## src/rtl/mem_port_arbiter.sv

```systemverilog
// ---------------------------------------------------------------------------
// mem_port_arbiter : shares one word-organised memory between fetch (port 0)
// and load/store (port 1). Optional build macro: ARB_MISALIGN_CHK_EN.
// Revision: 1.0
// ---------------------------------------------------------------------------
`default_nettype none

module mem_port_arbiter #(
  parameter int MAX_WAIT = 4,
  parameter int ADDR_W   = 32
) (
  input  logic              clk,
  input  logic              rst_n,
  input  logic              p0_req,
  input  logic [ADDR_W-1:0] p0_addr,
  output logic              p0_gnt,
  output logic              p0_rsp_valid,
  output logic [31:0]       p0_rsp_rdata,
  output logic              p0_rsp_err,
  input  logic              p1_req,
  input  logic              p1_we,
  input  logic [ADDR_W-1:0] p1_addr,
  input  logic [31:0]       p1_wdata,
  output logic              p1_gnt,
  output logic              p1_rsp_valid,
  output logic [31:0]       p1_rsp_rdata,
  output logic              p1_rsp_err,
  output logic [ADDR_W-1:0] mem_addr,
  output logic [31:0]       mem_wdata,
  output logic              mem_we,
  input  logic [31:0]       mem_rdata
);

  localparam logic [3:0] C_MAX_WAIT = 4'(MAX_WAIT);

  logic [3:0]        r_wait0;
  logic              r_p0_rsp_valid;
  logic [31:0]       r_p0_rsp_rdata;
  logic              r_p0_rsp_err;
  logic              r_p1_rsp_valid;
  logic [31:0]       r_p1_rsp_rdata;
  logic              r_p1_rsp_err;

  logic              w_force0;
  logic              w_p0_gnt;
  logic              w_p1_gnt;
  logic [ADDR_W-1:0] w_addr;
  logic              w_reject;
  logic [31:0]       w_rdata;

  // Port 1 wins contention unless port 0 has waited MAX_WAIT cycles.
  assign w_force0 = (r_wait0 == C_MAX_WAIT);
  assign w_p0_gnt = p0_req && (!p1_req || w_force0);
  assign w_p1_gnt = p1_req && !(p0_req && w_force0);

  assign w_addr = w_p0_gnt ? p0_addr :
                  w_p1_gnt ? p1_addr : '0;

`ifdef ARB_MISALIGN_CHK_EN
  assign w_reject = (w_p0_gnt || w_p1_gnt) && (w_addr[1:0] != 2'b00);
`else
  assign w_reject = 1'b0;
`endif

  assign w_rdata = w_reject ? 32'h0 : mem_rdata;

  assign p0_gnt    = w_p0_gnt;
  assign p1_gnt    = w_p1_gnt;
  assign mem_addr  = w_addr;
  assign mem_wdata = p1_wdata;
  assign mem_we    = w_p1_gnt && p1_we && !w_reject;

  always_ff @(posedge clk or negedge rst_n) begin
    if (!rst_n) begin
      r_wait0 <= 4'd0;
    end else if (p0_req && !w_p0_gnt) begin
      if (r_wait0 != C_MAX_WAIT) begin
        r_wait0 <= r_wait0 + 4'd1;
      end
    end else begin
      r_wait0 <= 4'd0;
    end
  end

  // Response data holds its last value between grants; valid is a pulse.
  always_ff @(posedge clk or negedge rst_n) begin
    if (!rst_n) begin
      r_p0_rsp_valid <= 1'b0;
      r_p0_rsp_rdata <= 32'h0;
      r_p0_rsp_err   <= 1'b0;
      r_p1_rsp_valid <= 1'b0;
      r_p1_rsp_rdata <= 32'h0;
      r_p1_rsp_err   <= 1'b0;
    end else begin
      r_p0_rsp_valid <= w_p0_gnt;
      r_p1_rsp_valid <= w_p1_gnt;
      if (w_p0_gnt) begin
        r_p0_rsp_rdata <= w_rdata;
        r_p0_rsp_err   <= w_reject;
      end
      if (w_p1_gnt) begin
        r_p1_rsp_rdata <= w_rdata;
        r_p1_rsp_err   <= w_reject;
      end
    end
  end

  assign p0_rsp_valid = r_p0_rsp_valid;
  assign p0_rsp_rdata = r_p0_rsp_rdata;
  assign p0_rsp_err   = r_p0_rsp_err;
  assign p1_rsp_valid = r_p1_rsp_valid;
  assign p1_rsp_rdata = r_p1_rsp_rdata;
  assign p1_rsp_err   = r_p1_rsp_err;

endmodule

`default_nettype wire

```

## config.mk

```make
export PLATFORM = ihp-sg13g2
export DESIGN_NAME = mem_port_arbiter
export DESIGN_NICKNAME = d
export VERILOG_FILES = /design/src/rtl/mem_port_arbiter.sv
export SDC_FILE = /design/constraint.sdc
export NUM_CORES = 1
export LEC_CHECK = 0
export ABC_AREA = 1
export BUFFER_PORTS_ARGS = -buffer_cell sg13g2_buf_2
export CORE_AREA = 20 20 137 140
export CTS_CLUSTER_DIAMETER = 50
export DETAILED_ROUTE_END_ITERATION = 8
export DIE_AREA = 0 0 157 160
export HOLD_SLACK_MARGIN = 0.15
export PLACE_DENSITY_LB_ADDON = 0.3
export REMOVE_ABC_BUFFERS = 1
export SETUP_SLACK_MARGIN = 0.1
export SYNTH_ARGS = -nofsm -noshare
export SYNTH_HDL_FRONTEND = slang
export SYNTH_SLANG_ARGS = --single-unit
```

## constraint.sdc

```tcl
create_clock -name clk -period 2.3 [get_ports clk]
set_input_delay 0.23 -clock clk [delete_from_list [all_inputs] [get_ports clk]]
set_output_delay 0.23 -clock clk [all_outputs]
set_load 0.05 [all_outputs]
```

; ---- Word level (Yosys, flattened, before mapping)
; Cells that the tools add are included.
[totals]
ff_bits = 70
latch_bits = 0
ramBits = 0
rom_bits = 0
out_inout_bits = 135
wordCells = 22
n_memories = 0
[op_classes]
add_sub_neg = 1
n_mul = 0
n_div = 0
magnitude_cmp = 0
eq_ne = 3
n_shift = 0
n_mux = 4
bitwise = 0
n_reduce_logical = 9
[ops]
columns = operator, n
row1 = $mux 32, 2
row2 = $mux 4, 2
row3 = $logic_and 1x1->1, 5
row4 = $add 4x1->4 const B, 1
row5 = $eq 4x3->1 const B, 1
row6 = $ne 4x3->1 const B, 1
row7 = $logic_not 1->1, 3
row8 = $ne 2x1->1 const B, 1
row9 = $logic_or 1x1->1, 1

; ---- Depth between registers and ports, before layout
; Gate-level depths: netlist (run 1).
[logic_depth]
depth_word = 6
depth_mapped = 8

; ---- Worst setup path after synthesis (run 1)
; Ideal clock, no wire load.
[synth_path]
path_type = input port to output port
from = input p0_req
to = output mem_addr[20]
arrival_time_ns = 0.983
path_slack_ns = 1.087
cell_stages = 8
path_buffers = 1
cell_sequence = inv_1 nor2_1 nand3_1 nand2_2 inv_2 buf_2 nand2_1 nand2_1
[synth_via]
elab_chain_len = 5
word_cells_on_any_way = 6
cone_classes = mux (2) / reduce/logical (4)
[synth_lines]
columns = item, line
row1 = from (decl), 14  ; input logic p0_req,
row2 = $logic_and 1x1->1, 54  ; assign w_p1_gnt = p1_req && !(p0_req && w_force0);
row3 = $logic_not 1->1, 54
row4 = $logic_and 1x1->1, 54
row5 = via p1_gnt, 24  ; output logic p1_gnt,
row6 = $mux 32, 57  ; w_p1_gnt ? p1_addr : '0;
row7 = $mux 32, 56  ; assign w_addr = w_p0_gnt ? p0_addr :
row8 = to (decl), 28  ; output logic [ADDR_W-1:0] mem_addr,
; The timed path passes the listed nets, and every way through them passes these cells.

; ---- Final worst setup path (run 1)
[layout_path]
from = register r_wait0[0]
to = output mem_addr[29]
[layout_via]
elab_chain_len = 6
word_cells_on_any_way = 8
cone_classes = eq/ne (1) / mux (2) / reduce/logical (5)
[layout_lines]
columns = item, line
row1 = from (decl), 36  ; logic [3:0] r_wait0;
row2 = from (signal assigned), 78  ; r_wait0 <= r_wait0 + 4'd1;
row3 = $eq 4x3->1 *, 52  ; assign w_force0 = (r_wait0 == C_MAX_WAIT);
row4 = $logic_and 1x1->1, 54
row5 = $logic_not 1->1, 54
row6 = $logic_and 1x1->1, 54
row7 = $mux 32, 57
row8 = $mux 32 *, 56
; Every way passes the cells marked *; elsewhere a longest branch is shown, timed or not.

==> qor.csv, run 1 <==
metric,value,unit
critPathMaxStageDelay,0.19,ns
vias,3639,
netlist_area,0.00631,mm^2
ys_seq_area_share,54.4,%
metal2_usage,21.4,%
yosysWarningCount,1,
wirelength,18.6,mm
cp-start-kind,register,
die_x,157,um
clk_latency,0.33,ns
grtUsageTotal,9.92,%
busiest_layer,Metal2,
power,0.00337,W
yosys-top-cells-area,"dfrbpq_1 (54%), nand2_1 (19%), nand3_1 (9.4%)",
relSlewSlack,90.2,%
gp_congestion,0.675,
detail_route.first_pass.iterations,4,
rows,31,
cts_setup_buffers,0,
power_frac_clock,25.8,%
grt_pass1_vias,3891,
num_tap_cells,0,
yosysUniqueCellTypes,15,
whs,0.257,ns
slew_violations,0,
synth_most_common_cell,nand2_1,
post-place-ws,0.796,ns
worst_pin_slew,0.245,ns
antenna_cells,0,
route.detailed.drc,0,
seqCellArea,0.00343,mm^2
cts_tree,done,
start_util,46.1,%
maxCapViolCount,0,
combPwrFrac,20.3,%
design.die.area,0.0251,mm^2
dp_hpwl,14.9,mm
synth.top_cells.by_count,"nand2_1 (163), dfrbpq_1 (70), nand3_1 (65)",
required,2.07,ns
grt_antenna_before_repair,0,
worstPathMaxFanout,8,
die_h,160,um
final_nets,817,
clkTransAtPathRegs,0.03,ns
drive_gt1_share,32.4,%
cpMaxStageDelayCell,dfrbpq_1,
cts_sinks,70,
drt_iter0_markers,174,
fanout_violations,1,
fin_crit_sh,74.8,%
wl_per_cell,26.8,um
multi_input_area,0.00218,mm^2
fmax,581,MHz
rsz0062_at_grt,no,
globalRouteOverflowTotal,0,
crit_arrival,1.49,ns
syn2layout_area_growth,42.8,%
nFillCells,699,
p_leak,355,nW
path_class,register to primary output,
synth-main-ff-cell,dfrbpq_1,
cts_max_path_buffers,2,
grt_pass1_wl,27.2,mm
numCtsBuffers,17,
failed_checks,fanout limit,
grt_max_degree,17,
yosysTopAreaCell,dfrbpq_1,
power.switching,0.000840,W
worstSetupEndpointType,primary output,
ys_seq_elements,70,
pwr-share-seq,53.9,%
fin_ws,0.580,ns
use_metal3,17.8,%
post-route-min-period,1.72,ns
r2r_slack,0.84,ns
power.density,375,mW/mm^2
num_io_pins,268,
ant_nets,0,
status,"complete, but fails checks",
setup_viol,0,
synth.avg_cell_area,14.3,um^2
via_per_inst,5.26,
p_int,0.00253,W
worst_clock_skew,0.00383,ns
synth_cells,440,
io_buffers,201,
finalHoldViolCount,0,
switching_share,24.9,%
crit_chain,nor2_1 > nand3_1 > nand2_2 > buf_1 > buf_1 > nand3_1 > nand2_1 > buf_2,
root_buffer,buf_4,
netlist.area_leader.share,54.4,%
grt.metal4_usage,0,%
core-area,0.0137,mm^2
cts_htree_levels,4,
hp-class,primary input to register,
vdd_drop_max,5670,uV
-- layout by cell type (no fill, tap or decap) --
cell type / n
buf_2: 204
nand2_1: 163
dfrbpq_1: 70
nand3_1: 65
buf_1: 48
inv_1: 45
dlygate4sd3_1: 33
o21ai_1: 32
buf_8: 16
nor2_1: 6
nand2_2: 2
xor2_1: 2
nor2b_1: 2
tielo: 2
inv_2: 1
buf_4: 1
-- metal layers --
layer   wire length, um  up-vias
Metal1                -     1900
Metal2             8400     1634
Metal3             9510       81
Metal4              294       24
Metal5              365        -
-- per-stage QoR --
step / TNS (ns) / util, % / std cells / cell area [um^2]
finish: 0 / 65.9 / 692 / 9000
floorplan: -3.43 / - / 380 / 5820
global route: 0 / 65.9 / 692 / 9000
detailed placement: 0 / 58.6 / 632 / 8020
global placement: 0 / 58.6 / 632 / 8020
CTS: 0 / 65.9 / 692 / 9000
-- power by group through the flow --
stage / registers, W / clock network (W) / logic, W
4_1_cts: 0.00182 / 0.000891 / 0.000689
6_report: 0.00182 / 0.000870 / 0.000686
3_3_place_gp: 0.00183 / 0 / 0.000641
2_1_floorplan: 0.00203 / 0 / 0.000184
3_5_place_dp: 0.00183 / 0 / 0.000652
5_1_grt: 0.00183 / 0.000940 / 0.000730
-- final timing paths --
kind,start,end,cells after the start
min in group asynchronous,rst_n,p1_rsp_rdata[1],2
hold / removal,p1_req,p0_rsp_valid,4
setup / recovery,r_wait0[0],mem_addr[29],8
hold reg to reg,p1_rsp_rdata[22],p1_rsp_rdata[22],2
max in group asynchronous,rst_n,p0_rsp_rdata[8],5
setup reg to reg,r_wait0[0],p1_rsp_rdata[11],9
-- registers in the layout (all words and copies together), names as in the netlist --
| name | flops |
|---|---|
| r_wait0 | 4 |
| p0_rsp_rdata | 32 |
| p0_rsp_valid | 1 |
| p1_rsp_valid | 1 |
| p1_rsp_rdata | 32 |
-- cell type report --
class	count	share of cell area [%]
Multi-Input combinational cell	272	24.2
Timing Repair Buffer	285	30.4
Clock inverter	10	0.605
Tie cell	2	0.161
Clock buffer	17	4.35
Sequential cell	70	38.1
Inverter	36	2.20
-- critical path: cells and delay by family, from the launching register on --
kind | cells | cell delay (ns)
buf+inv | 3 | 0.51
simple gates | 5 | 0.46
flops | 1 | 0.19
-- cell families after synthesis --
group	after synthesis	share of synthesized area, %
XOR/XNOR	2	0.460
AND/OR/NAND/NOR	238	29.4
buffers and inverters	97	11.0
AO/OA/AOI/OAI	32	4.60
flip-flops	70	54.4
other	1	0.115
-- repair_timing --
action                    in CTS  in global routing
gates resized for setup        0                  0
hold endpoints to repair      67                  0
hold buffers                  33                  0
Note: power is estimated with default switching activity, not from simulation.
==> run 2: changes to the inputs <==
Settings changed: CORE_AREA 20 20 137 140 to 20 20 141 144, DIE_AREA 0 0 157 160 to 0 0 161 164.
Clock period 2.3 ns to 1.8 ns, I/O delays scaled along.
==> run 2 against run 1 <==
Effect of this change:
- largest power group unchanged
- sequential power rose by 28%
- count of clock-buffer cells in the layout did not move
- via count barely moved
- design area rose by 2.0%
- global-route usage fell by 0.39 points
- combinational power rose by 30%
- sequential share of layout area fell by 0.75 points
- critical path type unchanged
- hold slack got worse by 0.065 ns
- cell count rose by 1.7%
- the flow still finishes with violations (fanout limit)
- first-iteration DRC count fell by 24%
- routed wire length rose by 0.68%
- highest routed layer unchanged
- critical path depth rose by 1
==> qor.csv, run 2 (synthesized netlist as in run 1, its figures left out) <==
metric,value,unit,change
cts_tree,done,,unchanged
setup_viol,0,,unchanged
root_buffer,buf_4,,unchanged
grt_pass1_vias,4030,,was 3891
num_tap_cells,0,,unchanged
hp-class,primary input to register,,unchanged
grt.metal4_usage,0,%,unchanged
maxCapViolCount,0,,unchanged
cts_max_path_buffers,2,,unchanged
drive_gt1_share,33.0,%,was 32.4%
crit_arrival,1.38,ns,was 1.49 ns
cts_htree_levels,4,,unchanged
fanout_violations,1,,unchanged
ant_nets,0,,unchanged
status,"complete, but fails checks",,unchanged
antenna_cells,0,,unchanged
fin_crit_sh,86.8,%,
die_h,164,um,was 160 um
numCtsBuffers,17,,unchanged
syn2layout_area_growth,45.6,%,was 42.8%
wl_per_cell,26.6,um,was 26.8 um
num_io_pins,268,,unchanged
post-route-min-period,1.56,ns,
relSlewSlack,90.7,%,was 90.2%
path_class,register to primary output,,unchanged
globalRouteOverflowTotal,0,,unchanged
fin_ws,0.238,ns,was 0.580 ns
p_leak,403,nW,was 355 nW
worst_pin_slew,0.234,ns,was 0.245 ns
failed_checks,fanout limit,,unchanged
vias,3637,,was 3639
wirelength,18.7,mm,was 18.6 mm
start_util,43.3,%,was 46.1%
busiest_layer,Metal2,,unchanged
worst_clock_skew,0.00139,ns,was 0.00383 ns
worstPathMaxFanout,8,,unchanged
grtUsageTotal,9.53,%,was 9.92%
use_metal3,17.3,%,was 17.8%
rsz0062_at_grt,no,,unchanged
setup_tns,0,ns,unchanged
vdd_drop_max,10300,uV,was 5670 uV
final_nets,829,,was 817
design.die.area,0.0264,mm^2,was 0.0251 mm^2
required,1.62,ns,was 2.07 ns
metal2_usage,20.3,%,was 21.4%
clkTransAtPathRegs,0.03,ns,about the same
detail_route.first_pass.iterations,4,,unchanged
via_per_inst,5.17,,was 5.26
layout_commonest_cell,buf_2,,unchanged
grt_max_degree,17,,unchanged
mostFrequentLayoutCells,"buf_2 (201), nand2_1 (163), dfrbpq_1 (70), nand3_1 (65), buf_1 (50)",,"was buf_2 (204), nand2_1 (163), dfrbpq_1 (70), nand3_1 (65), buf_1 (48)"
dp_hpwl,15.1,mm,was 14.9 mm
cts_sinks,70,,unchanged
power.density,470,mW/mm^2,was 375 mW/mm^2
core-area,0.0146,mm^2,was 0.0137 mm^2
io_buffers,201,,unchanged
post-place-ws,0.406,ns,was 0.796 ns
grt_pass1_wl,27.6,mm,was 27.2 mm
slew_violations,0,,unchanged
finalHoldViolCount,0,,unchanged
grt_antenna_before_repair,0,,unchanged
route.detailed.drc,0,,unchanged
drt_iter0_markers,132,,was 174
fmax,640,MHz,
rows,32,,was 31
clk_latency,0.33,ns,about the same
cp-start-kind,register,,unchanged
worstSetupEndpointType,primary output,,unchanged
nFillCells,784,,was 699
die_x,161,um,was 157 um
gp_congestion,0.664,,was 0.675
==> run 2: changes by cell type in the layout (fill, tap and decap cells not counted), sizes merged <==
cell         delta
buf            +10
dlygate4sd3     +2
==> run 2: timing repair <==
action                                  4_1_cts  5_1_grt
endpoints found under the hold margin        66        0
endpoints found under the setup margin        0       27
hold buffers                                 35        0
setup buffers                                 0        5
resized for setup                             0       22
==> run 2: report_power, final <==
group | switching, W | total [W] | internal (W)
clock | 0.000417 | 0.00110 | 0.000685
sequential | 0.0000548 | 0.00233 | 0.00227
combinational | 0.000593 | 0.000891 | 0.000298
==> run 2: metal layers <==
layer   vias up  share of wire [%]  wire, um
Metal1     1915                  -         -
Metal2     1632                 45      8400
Metal3       66                 52      9680
Metal4       24                1.1       202
Metal5        -                2.2       414
==> run 2: final timing paths <==
kind	to	depth (start not counted)	start	slack [ns]
worst max-delay path	mem_addr[10]	9	r_wait0[0]	0.24
worst min-delay path	p0_rsp_rdata[16]	4	p0_req	0.19
worst max register to register	p1_rsp_rdata[8]	8	r_wait0[0]	0.48
worst min register to register	r_wait0[0]	1	r_wait0[0]	0.27
max in group asynchronous	p1_rsp_rdata[18]	4	rst_n	0.86
min in group asynchronous	p0_rsp_rdata[14]	2	rst_n	0.43
==> run 2: final cells by class <==
class | count | area, um^2 | share of cell area [%]
Multi-Input combinational cell | 272 | 2180 | 23.7
Clock inverter | 10 | 54.4 | 0.593
Tie cell | 2 | 14.5 | 0.158
Clock buffer | 17 | 392 | 4.27
Timing Repair Buffer | 297 | 2920 | 31.8
Sequential cell | 70 | 3430 | 37.4
Inverter | 36 | 198 | 2.15
==> run 2: worst max-delay path: stages (launching register included) <==
cell and delay (ns):
dfrbpq_1 0.19, nor2_1 0.10, nand3_1 0.11, nand2_2 0.10, inv_2 0.06, buf_2 0.12
buf_2 0.13, nand2_1 0.04, nand2_1 0.06, buf_2 0.15
==> run 2: per-stage QoR <==
stage | hold WS (ns) | total power, W | utilization (%) | instances | cell area [um^2]
final | 0.192 | 0.00432 | 63.0 | 704 | 9180
after global routing | 0.199 | 0.00448 | 63.0 | 704 | 9180
after CTS | 0.187 | 0.00434 | 62.2 | 699 | 9060
after detailed placement | 0.263 | 0.00317 | 55.2 | 637 | 8050
after global placement | 0.255 | 0.00316 | 55.2 | 637 | 8050
after floorplan | 0.245 | 0.00282 | - | 380 | 5820
